This design was run with modified .lib files in place of the original ASAP7 PDK's. Gate delays, capacitances and power were changed (see the excerpt below), so these are not the results of the original ASAP7. The PDK's .lef, .gds and wire RC files are unchanged.

--- config.mk ---
export PLATFORM = asap7
export DESIGN_NAME = dtw_path_backtrace
export DESIGN_NICKNAME = d
export VERILOG_FILES = /design/src/rtl/dtw_path_backtrace.sv
export SDC_FILE = /design/constraint.sdc
export NUM_CORES = 1
export LEC_CHECK = 0
export CELL_PAD_IN_SITES_DETAIL_PLACEMENT = 0
export CELL_PAD_IN_SITES_GLOBAL_PLACEMENT = 1
export CORE_MARGIN = 2.5
export CORE_UTILIZATION = 35
export CORNER = TC
export CTS_CLUSTER_SIZE = 20
export DETAILED_ROUTE_END_ITERATION = 7
export DONT_BUFFER_PORTS = 1
export MAX_ROUTING_LAYER = M5
export PLACE_DENSITY = 0.7
export SYNTH_ARGS = -nofsm -noshare
export SYNTH_HDL_FRONTEND = slang
export SYNTH_SLANG_ARGS = --single-unit
export TC_NLDM_LIB_FILES = /design/modified/asap7sc7p5t_AO_RVT_TT_nldm_211120.lib /design/modified/asap7sc7p5t_INVBUF_RVT_TT_nldm_220122.lib /design/modified/asap7sc7p5t_OA_RVT_TT_nldm_211120.lib /design/modified/asap7sc7p5t_SIMPLE_RVT_TT_nldm_211120.lib /design/modified/asap7sc7p5t_SEQ_RVT_TT_nldm_220123.lib
--- constraint.sdc ---
# times in ps, capacitances in fF
create_clock -name clk -period 510 [get_ports clk]
set_clock_uncertainty 15 [all_clocks]
set_input_delay 127.5 -clock clk [delete_from_list [all_inputs] [get_ports clk]]
set_output_delay 127.5 -clock clk [all_outputs]
set_load 0.5 [all_outputs]
--- src/rtl/dtw_path_backtrace.sv ---
// ---------------------------------------------------------------------------
// dtw_path_backtrace
//   Reader side of the DTW path memory. Walks the 2-bit path codes backward
//   from the end cell (last_i,last_j) to (0,0) and streams every visited cell
//   on a valid/ready port, end cell first and (0,0) last.
//
// Ports
//   clk, nrst            clock; asynchronous active-low reset
//   start                begin a trace (only honoured while idle)
//   i_last_i, i_last_j   end cell, latched when start is accepted
//   busy, done, err      status: running / 1-cycle finish pulse / sticky error
//   mem_rd_en/addr/data  path memory read port, data one cycle after strobe
//   o_valid, o_ready     output cell handshake
//   o_i, o_j, o_last     current cell, o_last marks (0,0)
//   o_len                number of cells accepted so far
//
// Build option
//   DTW_BT_STATS_EN      adds o_ndiag / o_nup / o_nleft step counters
//
// State table
//   IDLE | waiting for start
//   RD   | read strobe for cell (ci,cj)
//   LAT  | capture path code, detect invalid interior code
//   EMIT | present cell, wait for o_ready, then step
//   FIN  | done pulse after (0,0) was accepted
//   ERR  | done pulse with err set
// ---------------------------------------------------------------------------
module dtw_path_backtrace #(
    parameter int IDX_W = 5,
    parameter int LEN_W = 6
) (
    input  logic               clk,
    input  logic               nrst,
    input  logic               start,
    input  logic [IDX_W-1:0]   i_last_i,
    input  logic [IDX_W-1:0]   i_last_j,
    output logic               busy,
    output logic               done,
    output logic               err,
    output logic               mem_rd_en,
    output logic [2*IDX_W-1:0] mem_rd_addr,
    input  logic [1:0]         mem_rd_data,
    output logic               o_valid,
    input  logic               o_ready,
    output logic [IDX_W-1:0]   o_i,
    output logic [IDX_W-1:0]   o_j,
    output logic               o_last,
    output logic [LEN_W-1:0]   o_len
`ifdef DTW_BT_STATS_EN
    ,
    output logic [LEN_W-1:0]   o_ndiag,
    output logic [LEN_W-1:0]   o_nup,
    output logic [LEN_W-1:0]   o_nleft
`endif
);

    typedef enum logic [2:0] {
        S_IDLE = 3'd0,
        S_RD   = 3'd1,
        S_LAT  = 3'd2,
        S_EMIT = 3'd3,
        S_FIN  = 3'd4,
        S_ERR  = 3'd5
    } state_t;

    state_t             state_q;
    logic [IDX_W-1:0]   ci_q, cj_q;
    logic [IDX_W-1:0]   ci_d, cj_d;
    logic [1:0]         code_q;
    logic               busy_q, done_q, err_q;
    logic               rd_en_q;
    logic [2*IDX_W-1:0] addr_q;
    logic               valid_q, last_q;
    logic [LEN_W-1:0]   len_q;
`ifdef DTW_BT_STATS_EN
    logic               step_diag, step_up, step_left;
    logic [LEN_W-1:0]   ndiag_q, nup_q, nleft_q;
`endif

    // Predecessor of the current cell. Boundary rows/columns force the step
    // regardless of the stored code.
    always_comb begin
        ci_d = ci_q;
        cj_d = cj_q;
`ifdef DTW_BT_STATS_EN
        step_diag = 1'b0;
        step_up   = 1'b0;
        step_left = 1'b0;
`endif
        if (ci_q == '0) begin
            cj_d = cj_q - 1'b1;
`ifdef DTW_BT_STATS_EN
            step_left = 1'b1;
`endif
        end else if (cj_q == '0) begin
            ci_d = ci_q - 1'b1;
`ifdef DTW_BT_STATS_EN
            step_up = 1'b1;
`endif
        end else begin
            case (code_q)
                2'b11: begin
                    ci_d = ci_q - 1'b1;
                    cj_d = cj_q - 1'b1;
`ifdef DTW_BT_STATS_EN
                    step_diag = 1'b1;
`endif
                end
                2'b10: begin
                    ci_d = ci_q - 1'b1;
`ifdef DTW_BT_STATS_EN
                    step_up = 1'b1;
`endif
                end
                2'b01: begin
                    cj_d = cj_q - 1'b1;
`ifdef DTW_BT_STATS_EN
                    step_left = 1'b1;
`endif
                end
                default: ;
            endcase
        end
    end

    always_ff @(posedge clk or negedge nrst) begin
        if (!nrst) begin
            state_q <= S_IDLE;
            ci_q    <= '0;
            cj_q    <= '0;
            code_q  <= 2'b00;
            busy_q  <= 1'b0;
            done_q  <= 1'b0;
            err_q   <= 1'b0;
            rd_en_q <= 1'b0;
            addr_q  <= '0;
            valid_q <= 1'b0;
            last_q  <= 1'b0;
            len_q   <= '0;
`ifdef DTW_BT_STATS_EN
            ndiag_q <= '0;
            nup_q   <= '0;
            nleft_q <= '0;
`endif
        end else begin
            case (state_q)
                S_IDLE: begin
                    if (start) begin
                        ci_q    <= i_last_i;
                        cj_q    <= i_last_j;
                        err_q   <= 1'b0;
                        len_q   <= '0;
                        busy_q  <= 1'b1;
                        rd_en_q <= 1'b1;
                        addr_q  <= {i_last_i, i_last_j};
`ifdef DTW_BT_STATS_EN
                        ndiag_q <= '0;
                        nup_q   <= '0;
                        nleft_q <= '0;
`endif
                        state_q <= S_RD;
                    end
                end
                S_RD: begin
                    rd_en_q <= 1'b0;
                    state_q <= S_LAT;
                end
                S_LAT: begin
                    code_q <= mem_rd_data;
                    if (ci_q != '0 && cj_q != '0 && mem_rd_data == 2'b00) begin
                        done_q  <= 1'b1;
                        err_q   <= 1'b1;
                        state_q <= S_ERR;
                    end else begin
                        valid_q <= 1'b1;
                        last_q  <= (ci_q == '0 && cj_q == '0);
                        state_q <= S_EMIT;
                    end
                end
                S_EMIT: begin
                    if (o_ready) begin
                        valid_q <= 1'b0;
                        last_q  <= 1'b0;
                        len_q   <= (&len_q) ? len_q : len_q + 1'b1;
                        if (last_q) begin
                            done_q  <= 1'b1;
                            state_q <= S_FIN;
                        end else begin
                            ci_q    <= ci_d;
                            cj_q    <= cj_d;
                            rd_en_q <= 1'b1;
                            addr_q  <= {ci_d, cj_d};
`ifdef DTW_BT_STATS_EN
                            ndiag_q <= ndiag_q + LEN_W'(step_diag);
                            nup_q   <= nup_q + LEN_W'(step_up);
                            nleft_q <= nleft_q + LEN_W'(step_left);
`endif
                            state_q <= S_RD;
                        end
                    end
                end
                default: begin
                    done_q  <= 1'b0;
                    busy_q  <= 1'b0;
                    state_q <= S_IDLE;
                end
            endcase
        end
    end

    assign busy        = busy_q;
    assign done        = done_q;
    assign err         = err_q;
    assign mem_rd_en   = rd_en_q;
    assign mem_rd_addr = addr_q;
    assign o_valid     = valid_q;
    assign o_i         = ci_q;
    assign o_j         = cj_q;
    assign o_last      = last_q;
    assign o_len       = len_q;
`ifdef DTW_BT_STATS_EN
    assign o_ndiag     = ndiag_q;
    assign o_nup       = nup_q;
    assign o_nleft     = nleft_q;
`endif

endmodule
--- asap7_excerpts/config.mk ---
# Excerpt of asap7/config.mk
# The design's config.mk overrides what is set with ?=.
export DONT_USE_CELLS          = *x1p*_ASAP7* *xp*_ASAP7*
export DONT_USE_CELLS          += SDF* ICG*
export IO_PLACER_H             ?= M4
export IO_PLACER_V             ?= M5
export PLACE_DENSITY ?= 0.60
export MIN_ROUTING_LAYER       ?= M2
export MIN_CLK_ROUTING_LAYER   ?= M4
export MAX_ROUTING_LAYER       ?= M7
--- asap7_excerpts/tech.lef ---
# Excerpt of asap7/lef/asap7_tech_1x_201209.lef
LAYER M1
  TYPE ROUTING ;
  DIRECTION VERTICAL ;
  PITCH 0.036 ;
  WIDTH 0.018 ;
END M1
LAYER M2
  TYPE ROUTING ;
  DIRECTION HORIZONTAL ;
  WIDTH 0.018 ;
  PITCH 0.045 0.036 ;
END M2
LAYER M3
  TYPE ROUTING ;
  DIRECTION VERTICAL ;
  PITCH 0.036 ;
  WIDTH 0.018 ;
END M3
LAYER M4
  TYPE ROUTING ;
  DIRECTION HORIZONTAL ;
  PITCH 0.048 ;
  WIDTH 0.024 ;
END M4
LAYER M5
  TYPE ROUTING ;
  DIRECTION VERTICAL ;
  PITCH 0.048 ;
  WIDTH 0.024 ;
END M5
LAYER M6
  TYPE ROUTING ;
  DIRECTION HORIZONTAL ;
  PITCH 0.064 ;
  WIDTH 0.032 ;
END M6
LAYER M7
  TYPE ROUTING ;
  DIRECTION VERTICAL ;
  PITCH 0.064 ;
  WIDTH 0.032 ;
  TYPE ROUTING ;
  DIRECTION VERTICAL ;
END M7
# Excerpt of asap7/lef/asap7sc7p5t_28_R_1x_220121a.lef
SITE asap7sc7p5t
  CLASS CORE ;
  SIZE 0.054 BY 0.270 ;
END asap7sc7p5t
--- asap7_excerpts/setRC.tcl ---
# Excerpt of asap7/setRC.tcl
# kohm/um and fF/um, for estimates until the routed wires are extracted.
set_layer_rc -layer M2 -resistance 4.62311E-02 -capacitance 1.84542E-01
set_layer_rc -layer M3 -resistance 3.63251E-02 -capacitance 1.53955E-01
set_layer_rc -layer M4 -resistance 2.03083E-02 -capacitance 1.89434E-01
set_layer_rc -layer M5 -resistance 1.93005E-02 -capacitance 1.71593E-01
set_layer_rc -layer M6 -resistance 1.18619E-02 -capacitance 1.76146E-01
set_layer_rc -layer M7 -resistance 1.25311E-02 -capacitance 1.47030E-01
set_wire_rc -signal -resistance 3.23151E-02 -capacitance 1.73323E-01
set_wire_rc -clock -resistance 5.13971E-02 -capacitance 1.44549E-01
--- asap7_excerpts/modified/cells.lib ---
/* Modified .lib (not the original ASAP7 values) */
/* An excerpt, not the whole library; the values are the modified ones that the flow read. Cells:
   for some kinds of gate, the type with the most instances after synthesis of the first run. It
   also covers part of the worst setup path after synthesis of the first run. Delay tables are given
   for some arcs of that path, cut to the rows and columns near its slews and loads. Where several
   tables fit an arc's edges, the slowest sets its delay; tables that set no delay on this path are
   left out. Further tables are examples, with their first few index points only. All files have the
   units and conditions of the first. Other cells, attributes and tables are omitted. */
/* /design/modified/asap7sc7p5t_AO_RVT_TT_nldm_211120.lib (modified) */
library (asap7sc7p5t_AO_RVT_TT_nldm_211120) {
  delay_model : table_lookup;
  capacitive_load_unit (1,ff);
  leakage_power_unit : "1pW";
  time_unit : "1ps";
  voltage_unit : "1V";
  input_threshold_pct_fall : 50;
  input_threshold_pct_rise : 50;
  nom_voltage : 0.7;
  output_threshold_pct_fall : 50;
  output_threshold_pct_rise : 50;
  slew_lower_threshold_pct_fall : 10;
  slew_lower_threshold_pct_rise : 10;
  slew_upper_threshold_pct_fall : 90;
  slew_upper_threshold_pct_rise : 90;
  lu_table_template (delay_template_7x7_x1) {
    variable_1 : input_net_transition;
    variable_2 : total_output_net_capacitance;
  }
  power_lut_template (power_template_7x7_x1) {
    variable_1 : input_transition_time;
    variable_2 : total_output_net_capacitance;
  }
  cell (AO21x1_ASAP7_75t_R) {
    area : 0.08748;
    leakage_power () {
      value : 127.4;
    }
    pin (Y) {
      direction : output;
      function : "(A1 * A2) + (B)";
      internal_power () {
        related_pin : "B";
        when : "(!A1 * !A2)";
        rise_power (power_template_7x7_x1) {
          index_1 ("5, 10");
          index_2 ("0.72, 1.44");
          values ( \
            "0.138469, 0.144023", \
            "0.132769, 0.13801" \
          );
        }
      }
    }
    pin (A1) {
      direction : input;
      capacitance : 0.511543;
    }
    pin (A2) {
      direction : input;
      capacitance : 0.524418;
    }
    pin (B) {
      direction : input;
      capacitance : 0.525078;
    }
  }
  cell (AO21x2_ASAP7_75t_R) {
    area : 0.10206;
    pin (Y) {
      direction : output;
      function : "(A1 * A2) + (B)";
      timing () {
        related_pin : "B";
        timing_sense : positive_unate;
        timing_type : combinational;
        when : "(!A1 * A2)";
        cell_rise (delay_template_7x7_x1) {
          index_1 ("20, 40");
          index_2 ("1.44, 2.88");
          values ( \
            "25.6589, 29.7113", \
            "31.9574, 35.9751" \
          );
        }
      }
    }
    pin (A1) {
      direction : input;
      capacitance : 0.511832;
    }
    pin (A2) {
      direction : input;
      capacitance : 0.526056;
    }
    pin (B) {
      direction : input;
      capacitance : 0.52665;
    }
  }
}
/* /design/modified/asap7sc7p5t_INVBUF_RVT_TT_nldm_220122.lib (modified) */
library (asap7sc7p5t_INVBUF_RVT_TT_nldm_211120) {
  lu_table_template (delay_template_7x7_x1) {
    variable_1 : input_net_transition;
    variable_2 : total_output_net_capacitance;
  }
  cell (BUFx2_ASAP7_75t_R) {
    area : 0.0729;
    leakage_power () {
      value : 162.347;
    }
    pin (Y) {
      direction : output;
      function : "A";
      timing () {
        related_pin : "A";
        timing_sense : positive_unate;
        timing_type : combinational;
        cell_rise (delay_template_7x7_x1) {
          index_1 ("5, 10, 20");
          index_2 ("1.44, 2.88");
          values ( \
            "20.7383, 24.7986", \
            "22.9152, 26.8902", \
            "26.8713, 30.8731" \
          );
        }
      }
    }
    pin (A) {
      direction : input;
      capacitance : 0.544965;
    }
  }
  cell (INVx1_ASAP7_75t_R) {
    area : 0.04374;
    leakage_power () {
      value : 75.2034;
    }
    pin (Y) {
      direction : output;
      function : "!A";
      timing () {
        related_pin : "A";
        timing_sense : negative_unate;
        timing_type : combinational;
        cell_rise (delay_template_7x7_x1) {
          index_1 ("5, 10");
          index_2 ("0.72, 1.44");
          values ( \
            "11.0514, 15.746", \
            "13.919, 18.5854" \
          );
        }
      }
    }
    pin (A) {
      direction : input;
      capacitance : 0.539337;
    }
  }
}
/* /design/modified/asap7sc7p5t_OA_RVT_TT_nldm_211120.lib (modified) */
library (asap7sc7p5t_OA_RVT_TT_nldm_211120) {
  lu_table_template (delay_template_7x7_x1) {
    variable_1 : input_net_transition;
    variable_2 : total_output_net_capacitance;
  }
  power_lut_template (power_template_7x7_x1) {
    variable_1 : input_transition_time;
    variable_2 : total_output_net_capacitance;
  }
  cell (OAI21x1_ASAP7_75t_R) {
    area : 0.11664;
    leakage_power () {
      value : 298.381;
    }
    pin (Y) {
      direction : output;
      function : "(!A1 * !A2) + (!B)";
      timing () {
        related_pin : "A1";
        timing_sense : negative_unate;
        timing_type : combinational;
        cell_rise (delay_template_7x7_x1) {
          index_1 ("5, 10");
          index_2 ("0.72, 1.44");
          values ( \
            "16.8405, 21.4857", \
            "19.3132, 24.005" \
          );
        }
      }
      internal_power () {
        related_pin : "B";
        when : "(!A1 * A2)";
        rise_power (power_template_7x7_x1) {
          index_1 ("5, 10");
          index_2 ("0.72, 1.44");
          values ( \
            "0.367217, 0.371161", \
            "0.356521, 0.363664" \
          );
        }
      }
    }
    pin (A1) {
      direction : input;
      capacitance : 1.01228;
    }
    pin (A2) {
      direction : input;
      capacitance : 0.866772;
    }
    pin (B) {
      direction : input;
      capacitance : 1.13813;
    }
  }
}
/* /design/modified/asap7sc7p5t_SIMPLE_RVT_TT_nldm_211120.lib (modified) */
library (asap7sc7p5t_SIMPLE_RVT_TT_nldm_211120) {
  lu_table_template (delay_template_7x7_x1) {
    variable_1 : input_net_transition;
    variable_2 : total_output_net_capacitance;
  }
  cell (AND3x1_ASAP7_75t_R) {
    area : 0.08748;
    leakage_power () {
      value : 151.14;
    }
    pin (Y) {
      direction : output;
      function : "(A * B * C)";
    }
    pin (A) {
      direction : input;
      capacitance : 0.589755;
    }
    pin (B) {
      direction : input;
      capacitance : 0.553015;
    }
    pin (C) {
      direction : input;
      capacitance : 0.55229;
    }
  }
  cell (AND5x2_ASAP7_75t_R) {
    area : 0.2916;
    pin (Y) {
      direction : output;
      function : "(A * B * C * D * E)";
      timing () {
        related_pin : "E";
        timing_sense : positive_unate;
        timing_type : combinational;
        cell_fall (delay_template_7x7_x1) {
          index_1 ("40, 80");
          index_2 ("5.76, 11.52, 23.04");
          values ( \
            "95.6633, 115.662, 153.22", \
            "120.698, 140.485, 177.974" \
          );
        }
      }
    }
    pin (A) {
      direction : input;
      capacitance : 0.997415;
    }
    pin (B) {
      direction : input;
      capacitance : 0.948971;
    }
    pin (C) {
      direction : input;
      capacitance : 0.977818;
    }
    pin (D) {
      direction : input;
      capacitance : 0.947618;
    }
    pin (E) {
      direction : input;
      capacitance : 0.934934;
    }
  }
  cell (NAND2x1_ASAP7_75t_R) {
    area : 0.08748;
    leakage_power () {
      value : 145.977;
    }
    pin (Y) {
      direction : output;
      function : "(!A) + (!B)";
    }
    pin (A) {
      direction : input;
      capacitance : 0.940674;
    }
    pin (B) {
      direction : input;
      capacitance : 0.940814;
    }
  }
  cell (NAND2x2_ASAP7_75t_R) {
    area : 0.1458;
    pin (Y) {
      direction : output;
      function : "(!A) + (!B)";
      timing () {
        related_pin : "B";
        timing_sense : negative_unate;
        timing_type : combinational;
        cell_rise (delay_template_7x7_x1) {
          index_1 ("40, 80");
          index_2 ("1.44, 2.88, 5.76");
          values ( \
            "34.8915, 43.934, 58.3593", \
            "47.3895, 59.9417, 79.3644" \
          );
        }
      }
    }
    pin (A) {
      direction : input;
      capacitance : 1.82595;
    }
    pin (B) {
      direction : input;
      capacitance : 1.93754;
    }
  }
  cell (NOR2x1_ASAP7_75t_R) {
    area : 0.08748;
    leakage_power () {
      value : 155.919;
    }
    pin (Y) {
      direction : output;
      function : "(!A * !B)";
      timing () {
        related_pin : "A";
        timing_sense : negative_unate;
        timing_type : combinational;
        cell_rise (delay_template_7x7_x1) {
          index_1 ("5, 10");
          index_2 ("0.72, 1.44, 2.88");
          values ( \
            "14.434, 18.7974, 27.3933", \
            "16.7724, 21.1703, 29.8108" \
          );
        }
      }
    }
    pin (A) {
      direction : input;
      capacitance : 0.841142;
    }
    pin (B) {
      direction : input;
      capacitance : 0.854431;
    }
  }
  cell (OR3x1_ASAP7_75t_R) {
    area : 0.08748;
    leakage_power () {
      value : 215.355;
    }
    pin (Y) {
      direction : output;
      function : "(A) + (B) + (C)";
    }
    pin (A) {
      direction : input;
      capacitance : 0.532358;
    }
    pin (B) {
      direction : input;
      capacitance : 0.497756;
    }
    pin (C) {
      direction : input;
      capacitance : 0.498013;
    }
  }
  cell (OR4x2_ASAP7_75t_R) {
    area : 0.11664;
    pin (Y) {
      direction : output;
      function : "(A) + (B) + (C) + (D)";
      timing () {
        related_pin : "C";
        timing_sense : positive_unate;
        timing_type : combinational;
        cell_fall (delay_template_7x7_x1) {
          index_1 ("10, 20, 40");
          index_2 ("2.88, 5.76");
          values ( \
            "96.0649, 110.117", \
            "99.8406, 113.941", \
            "107.158, 121.225" \
          );
        }
      }
    }
    pin (A) {
      direction : input;
      capacitance : 0.534827;
    }
    pin (B) {
      direction : input;
      capacitance : 0.496419;
    }
    pin (C) {
      direction : input;
      capacitance : 0.493492;
    }
    pin (D) {
      direction : input;
      capacitance : 0.509164;
    }
  }
  cell (TIEHIx1_ASAP7_75t_R) {
    area : 0.04374;
    leakage_power () {
      value : 0.94698;
    }
    pin (H) {
      direction : output;
      function : "1";
    }
  }
}
/* /design/modified/asap7sc7p5t_SEQ_RVT_TT_nldm_220123.lib (modified) */
library (asap7sc7p5t_SEQ_RVT_TT_nldm_220123) {
  lu_table_template (delay_template_7x7) {
    variable_1 : input_net_transition;
    variable_2 : total_output_net_capacitance;
  }
  power_lut_template (passive_power_template_7x1) {
    variable_1 : input_transition_time;
  }
  cell (DFFASRHQNx1_ASAP7_75t_R) {
    area : 0.37908;
    leakage_power () {
      value : 481.887;
    }
    pin (QN) {
      direction : output;
      function : "IQN";
      timing () {
        related_pin : "CLK";
        timing_sense : non_unate;
        timing_type : rising_edge;
        cell_fall (delay_template_7x7) {
          index_1 ("5, 10");
          index_2 ("2.88, 5.76");
          values ( \
            "110.907, 133.065", \
            "113.76, 135.918" \
          );
        }
      }
    }
    pin (CLK) {
      direction : input;
      capacitance : 0.393464;
      internal_power () {
        when : "(!D * !RESETN * !SETN * !QN)";
        rise_power (passive_power_template_7x1) {
          index_1 ("5, 10");
          values ( \
            "0.315077, 0.311647" \
          );
        }
      }
    }
    pin (D) {
      direction : input;
      capacitance : 0.477427;
    }
    pin (RESETN) {
      direction : input;
      capacitance : 0.628821;
    }
    pin (SETN) {
      direction : input;
      capacitance : 0.917532;
    }
    ff (IQN,IQNN) {
      clear : "!SETN";
      clocked_on : "CLK";
      next_state : "!D";
      preset : "!RESETN";
    }
  }
}
Results with the modified .lib:
Use of the excerpt's cells after synthesis of the first run:

Cells by type
* INVx1: number 31, area 1.356 µm²
* DFFASRHQNx1: number 27, area 10.235 µm²
* AO21x1: number 22, area 1.925 µm²
* BUFx2: number 20, area 1.458 µm²
* OAI21x1: number 13, area 1.516 µm²
* AND3x1: number 11, area 0.962 µm²
* NOR2x1: number 4, area 0.350 µm²
* OR3x1: number 3, area 0.262 µm²
* AND5x2: number 2, area 0.583 µm²
* NAND2x1: number 2, area 0.175 µm²
* NAND2x2: number 1, area 0.146 µm²
* OR4x2: number 1, area 0.117 µm²
* AO21x2: number 1, area 0.102 µm²
* TIEHIx1: number 1, area 0.044 µm²
* types not in the excerpt (19): number 51, area 5.745 µm²
* all cells: number 190, area 24.976 µm²

Slew, load and delay along the worst setup path after synthesis of the first run:

Ideal clock, no wire load.

* path kind: reg-to-reg
* clock arrival at the launching flip-flop: 0.0 ps

Arc by arc
* DFFASRHQNx1: timing arc CLK to QN, edges rise to fall, input transition 0.0 ps, load 3.02 fF, arc delay 109.1 ps, arrival at the output 109.1 ps
* AND5x2: timing arc E to Y, edges fall to fall, input transition 64.4 ps, load 3.48 fF, arc delay 103.1 ps, arrival at the output 212.2 ps
* OR4x2: timing arc C to Y, edges fall to fall, input transition 35.7 ps, load 3.57 fF, arc delay 109.0 ps, arrival at the output 321.2 ps
* NAND2x2: timing arc B to Y, edges fall to rise, input transition 47.7 ps, load 2.03 fF, arc delay 41.3 ps, arrival at the output 362.4 ps
* AND4x2: timing arc C to Y, edges rise to rise, input transition 44.2 ps, load 1.00 fF, arc delay 79.9 ps, arrival at the output 442.3 ps
* AO21x2: timing arc B to Y, edges rise to rise, input transition 29.6 ps, load 0.48 fF, arc delay 26.0 ps, arrival at the output 468.3 ps

* arrival time: 468.3 ps
* required time: 462.7 ps
* setup slack: -5.5 ps

Results with the modified .lib:
==> results of run 1 <==
==> final cells by class <==
class                   instances  area (um2)
clock buffers                   3       0.219
clock inverters                 1      0.0437
fillers                       381        39.9
inverters                      31        1.36
multi-input cells             109        11.6
flip-flops and latches         27        10.2
well taps                      60        1.75
tie cells                      27        1.18
repair buffers                 17        1.47
==> worst max-delay path, stage by stage, from the launching register on <==
cell,delay (ps)
DFFASRHQNx1,118
AND5x2,95
OR4x2,102
NAND2x2,40
AND4x2,82
AO21x2,27
==> through the flow <==
stage / TNS, ps / worst slack [ps]
floorplan: 0 / 2.70
global placement: 0 / 23.2
detailed placement: 0 / 16.0
CTS: 0 / 7.10
global route: -10.9 / -10.9
finish: 0 / 8.08
==> registers in the layout, summed over array words and instances (netlist names), 2 cells and up <==
name,cells
code_q,2
o_i,5
o_j,4
o_len,6
state_q,3
==> kinds of logic after synthesis <==
logic type	synth area share, %
simple gates	18.7
flops	41.0
compound gates	27.9
other cells	0.175
buf+inv	12.2
==> worst paths after layout <==
| path | endpoint | slack (ps) | cells after the start |
|---|---|---|---|
| hold reg to reg | err$_DFFE_PN0P_ | 81 | 1 |
| max in group asynchronous | code_q[0]$_DFFE_PN0P_ | 403 | 1 |
| setup / recovery | done$_DFFE_PN0P_ | 8 | 5 |
| hold / removal | busy$_DFFE_PN0P_ | 34 | 1 |
| min in group clk | o_i[0]$_DFFE_PN0P_ | 38 | 2 |
| setup reg to reg | done$_DFFE_PN0P_ | 8 | 5 |
==> power groups by stage <==
stage / clock network [mW] / registers, mW / logic, mW
finish: 0.0219 / 0.126 / 0.224
global route: 0.0243 / 0.128 / 0.240
CTS: 0.0225 / 0.127 / 0.226
detailed placement: 0 / 0.130 / 0.224
global placement: 0 / 0.129 / 0.224
floorplan: 0 / 0.128 / 0.202
==> layer usage <==
metal | routed length (um) | global-route usage, % | share of wire [%] | up-vias
M1 | - | - | - | 662
M2 | 219 | 7.91 | 39 | 959
M3 | 250 | 6.94 | 45 | 92
M4 | 53 | 1.71 | 9.5 | 35
M5 | 36 | 1.88 | 6.4 | 0
M6 | 0 | - | 0 | 0
M7 | 0 | - | 0 | -
==> Yosys cell counts <==
cell	instances
NAND2x1	2
AO21x1	22
AND3x2	1
OR2x2	2
TIEHIx1	1
OR4x1	1
BUFx6f	1
OR4x2	1
BUFx3	1
NAND2x2	1
AND3x1	11
AND2x2	10
OAI22x1	1
AOI22x1	2
INVx1	31
AO21x2	1
AOI21x1	4
AND4x2	1
OA211x2	3
NOR2x1	4
AO32x1	2
AND5x2	2
OR3x1	3
OR5x1	2
AOI221x1	1
OA21x2	8
NAND3x1	1
OAI21x1	13
AND5x1	1
AO22x1	7
AND4x1	2
DFFASRHQNx1	27
BUFx2	20
==> what timing repair did <==
item                                    4_1_cts  5_1_grt
setup buffers                                 0        1
gates resized for setup                       0        0
hold buffers                                  1        0
hold endpoints to repair                     27        0
endpoints found under the setup margin        0        1
==> results.sh, run 1 <==
export IMPL_crit_arrival_ps=527
export IMPL_gr_total_overflow=0
export IMPL_netlist_top_cells_area="DFFASRHQNx1, AO21x1, OAI21x1"
export IMPL_grt_start_max_net_pins=28
export IMPL_r2r_start="o_i[4]$_DFFE_PN0P_"
export IMPL_status="completed"
export IMPL_start_kind="flop"
export IMPL_row_count=30
export IMPL_core_area_um2=67.8
export IMPL_seq_power_share_pct=33.9
export IMPL_setup_viol=0
export IMPL_area_delta_synth_final_pct=11.7
export IMPL_worstSetupPathType="reg2reg"
export IMPL_hpwl_um=454
export IMPL_sw_frac_of_total_pct=40.1
export IMPL_yosysTopAreaCell="DFFASRHQNx1"
export IMPL_vdd_ir_drop_worst_mv=2.02
export IMPL_fin_util_pct=41.2
export IMPL_yosysWarnings=1
export IMPL_drive_gt1_share_pct=23.3
export IMPL_path_max_fanout=6
export IMPL_firstDrtPassIters=4
export IMPL_final_nets=232
export IMPL_netlist_instances=190
export IMPL_p_int_uw=223
export IMPL_max_cap_violations=0
export IMPL_worst_pin_slew_ps=126
export IMPL_p_clk_share_pct=5.9
export IMPL_grt_pass1_vias=1617
export IMPL_synth_top_area_share_pct=41.0
export IMPL_initial_utilization_pct=36.8
export IMPL_clock_path_buffers=2
export IMPL_grtUsageTotal_pct=4.89
export IMPL_grt_pass1_wl_um=864
export IMPL_cp_end_kind="flop"
export IMPL_clk_pin_slew_ps=49
export IMPL_clock_latency_ps=60
export IMPL_drc=0
export IMPL_finalCritPeriodShare_pct=98.4
export IMPL_cts_buffers=3
export IMPL_crit_start="o_i[4]$_DFFE_PN0P_"
export IMPL_period_minus_slack_ps=502
export IMPL_num_antenna_cells=0
export IMPL_yosysUniqueCellTypes=33
export IMPL_stdcell_count=275
export IMPL_die_area_um2=181
export IMPL_power_total_uw=373
export IMPL_syn_area_um2=25.0
export IMPL_max_slew_margin_pct=60.5
export IMPL_ys_seq_area_share_pct=41.0
export IMPL_p_per_area_nw_per_um2=13400
export IMPL_fin_area_um2=27.9
export IMPL_drt_initial_drc_count=38
export IMPL_finalHoldViolations=0
export IMPL_drv_slew=0
export IMPL_avgSynthCellArea_um2=0.131
export IMPL_wl_per_cell_um=2.04
export IMPL_drt_total_wl_um=560
export IMPL_placed_area_um2=27.5
export IMPL_chipWidth_um=13.4
export IMPL_fmax_ghz=1.99
export IMPL_gp_routability_congestion=0.578
export IMPL_cts_sinks=27
export IMPL_whs_ps=34.2
export IMPL_synth_seq_cells=27
export IMPL_hp_class="in2async"
export IMPL_leakage_nw=26.8
export IMPL_viasPerCell=6.36
export IMPL_clockRootBuffer="BUFx2"
export IMPL_final_common_cell="INVx1"
export IMPL_combPwrFrac_pct=60.2
export IMPL_rsz0062_at_grt="yes"
export IMPL_die_h_um=13.4
export IMPL_dp_cells=269
export IMPL_io_pins=48
export IMPL_final_cell_mix="INVx1, DFFASRHQNx1, TIEHIx1"
export IMPL_io_buffers=0
export IMPL_required_ps=535
export IMPL_via_count=1748
export IMPL_ant_nets=0
export IMPL_p_sw_uw=149
export IMPL_htreeDepth=1
export IMPL_cts_tree="built"
No activity file was read; power rests on OpenSTA's default activity.
==> run 2, diff against run 1 <==
==> constraint.sdc (replaced) <==
# times in ps, capacitances in fF
create_clock -name clk -period 510 [get_ports clk]
set_clock_uncertainty 15 [all_clocks]
set_input_delay 51 -clock clk [delete_from_list [all_inputs] [get_ports clk]]
set_output_delay 51 -clock clk [all_outputs]
set_load 0.5 [all_outputs]
Results with the modified .lib:
==> results.sh, run 2 (synthesized netlist as in run 1, its figures left out) <==
export IMPL_drc=0
export IMPL_p_per_area_nw_per_um2=12900
export IMPL_clock_latency_ps=60
export IMPL_crit_slowest_cell="DFFASRHQNx1"
export IMPL_ant_nets=0
export IMPL_path_max_fanout=6
export IMPL_final_cell_mix="INVx1, DFFASRHQNx1, TIEHIx1"
export IMPL_worst_pin_slew_ps=123
export IMPL_clock_path_buffers=2
export IMPL_area_delta_synth_final_pct=17.6
export IMPL_gr_total_overflow=0
export IMPL_io_buffers=0
export IMPL_num_antenna_cells=0
export IMPL_setup_viol=0
export IMPL_crit_chain="AND5x2 -> OR4x2 -> NAND2x2 -> AND4x2 -> AO21x2"
export IMPL_max_slew_margin_pct=61.5
export IMPL_worstRegToRegCells=5
export IMPL_worstSetupPathType="reg2reg"
export IMPL_clk_pin_slew_ps=49
export IMPL_via_count=1831
export IMPL_vdd_ir_drop_worst_mv=2.03
export IMPL_hp_class="in2async"
export IMPL_rsz0062_at_grt="yes"
export IMPL_r2r_slack_ps=8
export IMPL_crit_arrival_ps=527
export IMPL_critPathTopFamily="simple AND/OR/NAND/NOR gates"
export IMPL_firstDrtPassIters=2
export IMPL_finalHoldViolations=0
export IMPL_wl_per_cell_um=1.94
export IMPL_grt_start_max_net_pins=28
export IMPL_r2r_start="o_i[4]$_DFFE_PN0P_"
export IMPL_fmax_ghz=1.99
export IMPL_gp_routability_congestion=0.578
export IMPL_cts_tree="built"
export IMPL_initial_utilization_pct=36.8
export IMPL_whs_ps=1.27
export IMPL_viasPerCell=6.21
export IMPL_max_cap_violations=0
export IMPL_critical_path_buf_inv_count=0
export IMPL_status="completed"
export IMPL_chipWidth_um=13.4
export IMPL_drive_gt1_share_pct=29.8
export IMPL_largest_reg_flops=6
export IMPL_htreeDepth=1
export IMPL_cp_end_kind="flop"
export IMPL_cts_buffers=3
export IMPL_die_area_um2=181
export IMPL_drt_initial_drc_count=36
export IMPL_die_h_um=13.4
export IMPL_row_count=30
export IMPL_slowest_delay_ps=118
export IMPL_required_ps=535
export IMPL_fin_tns_setup_ps=0
export IMPL_leakage_nw=28.5
export IMPL_drv_slew=0
export IMPL_grt_pass1_vias=1661
export IMPL_finalCritPeriodShare_pct=98.5
export IMPL_grt_pass1_wl_um=882
export IMPL_clockRootBuffer="BUFx2"
export IMPL_core_area_um2=67.8
export IMPL_drt_total_wl_um=571
export IMPL_final_nets=252
export IMPL_grtUsageTotal_pct=4.96
export IMPL_io_pins=48
export IMPL_start_kind="flop"
export IMPL_hpwl_um=454
export IMPL_worst_r2r_endpoint="done$_DFFE_PN0P_"
export IMPL_period_minus_slack_ps=502
export IMPL_final_common_cell="INVx1"
export IMPL_cts_sinks=27
-- run 2: cell count changes in the layout (fill, tap and decap cells not counted) --
cell	previous run	this run
BUFx2	4	24
-- run 2: area by class of cell --
| cell class | count | area, um2 |
|---|---|---|
| clock buffers | 3 | 0.219 |
| multi-input cells | 109 | 11.6 |
| well taps | 60 | 1.75 |
| tie cells | 27 | 1.18 |
| repair buffers | 37 | 2.93 |
| inverters | 31 | 1.36 |
| fillers | 373 | 38.4 |
| clock inverters | 1 | 0.0437 |
| flip-flops and latches | 27 | 10.2 |
-- run 2: routing by layer --
metal  up-vias  track usage, %  wire length (um)
M4          35            1.63                59
M7           -               -                 0
M2         996            8.20               219
M5           0            1.77                33
M3          98            7.08               258
M6           0               -                 0
M1         702               -                 -
-- run 2: tightest hold or removal path, delay by kind of cell --
family | cells | cell delay, ps
buffers and inverters | 3 | 100
-- run 2: worst max path at each step --
stage / depth (start not counted) / end / start / slack [ps]
3_3_place_gp: 5 / done$_DFFE_PN0P_ / o_i[4]$_DFFE_PN0P_ / 23
2_1_floorplan: 5 / done$_DFFE_PN0P_ / o_i[1]$_DFFE_PN0P_ / 3
4_1_cts: 5 / done$_DFFE_PN0P_ / o_i[4]$_DFFE_PN0P_ / 7
3_5_place_dp: 5 / done$_DFFE_PN0P_ / o_i[4]$_DFFE_PN0P_ / 16
5_1_grt: 5 / done$_DFFE_PN0P_ / o_i[4]$_DFFE_PN0P_ / -11
6_report: 5 / done$_DFFE_PN0P_ / o_i[4]$_DFFE_PN0P_ / 8
-- run 2: stage by stage --
step	cells	util [%]	instance area, um2	total power, mW	worst slack (ps)
final	295	43.3	29.4	0.377	7.75
after global routing	295	43.3	29.4	0.397	-10.9
after CTS	290	42.8	29.0	0.379	7.10
after detailed placement	269	40.5	27.5	0.354	16.0
after global placement	269	40.5	27.5	0.354	23.2
after floorplan	216	-	26.1	0.330	2.70
-- run 2: timing repair --
| action | in CTS | in global routing |
|---|---|---|
| endpoints found under the setup margin | 0 | 2 |
| setup buffers | 0 | 1 |
| resized for setup | 0 | 0 |
| hold buffers | 17 | 4 |
| hold endpoints to repair | 38 | 4 |
-- run 2: report_power, final --
part,switching [mW],internal (mW)
clock,0.0166,0.00539
combinational,0.118,0.111
sequential,0.0162,0.110
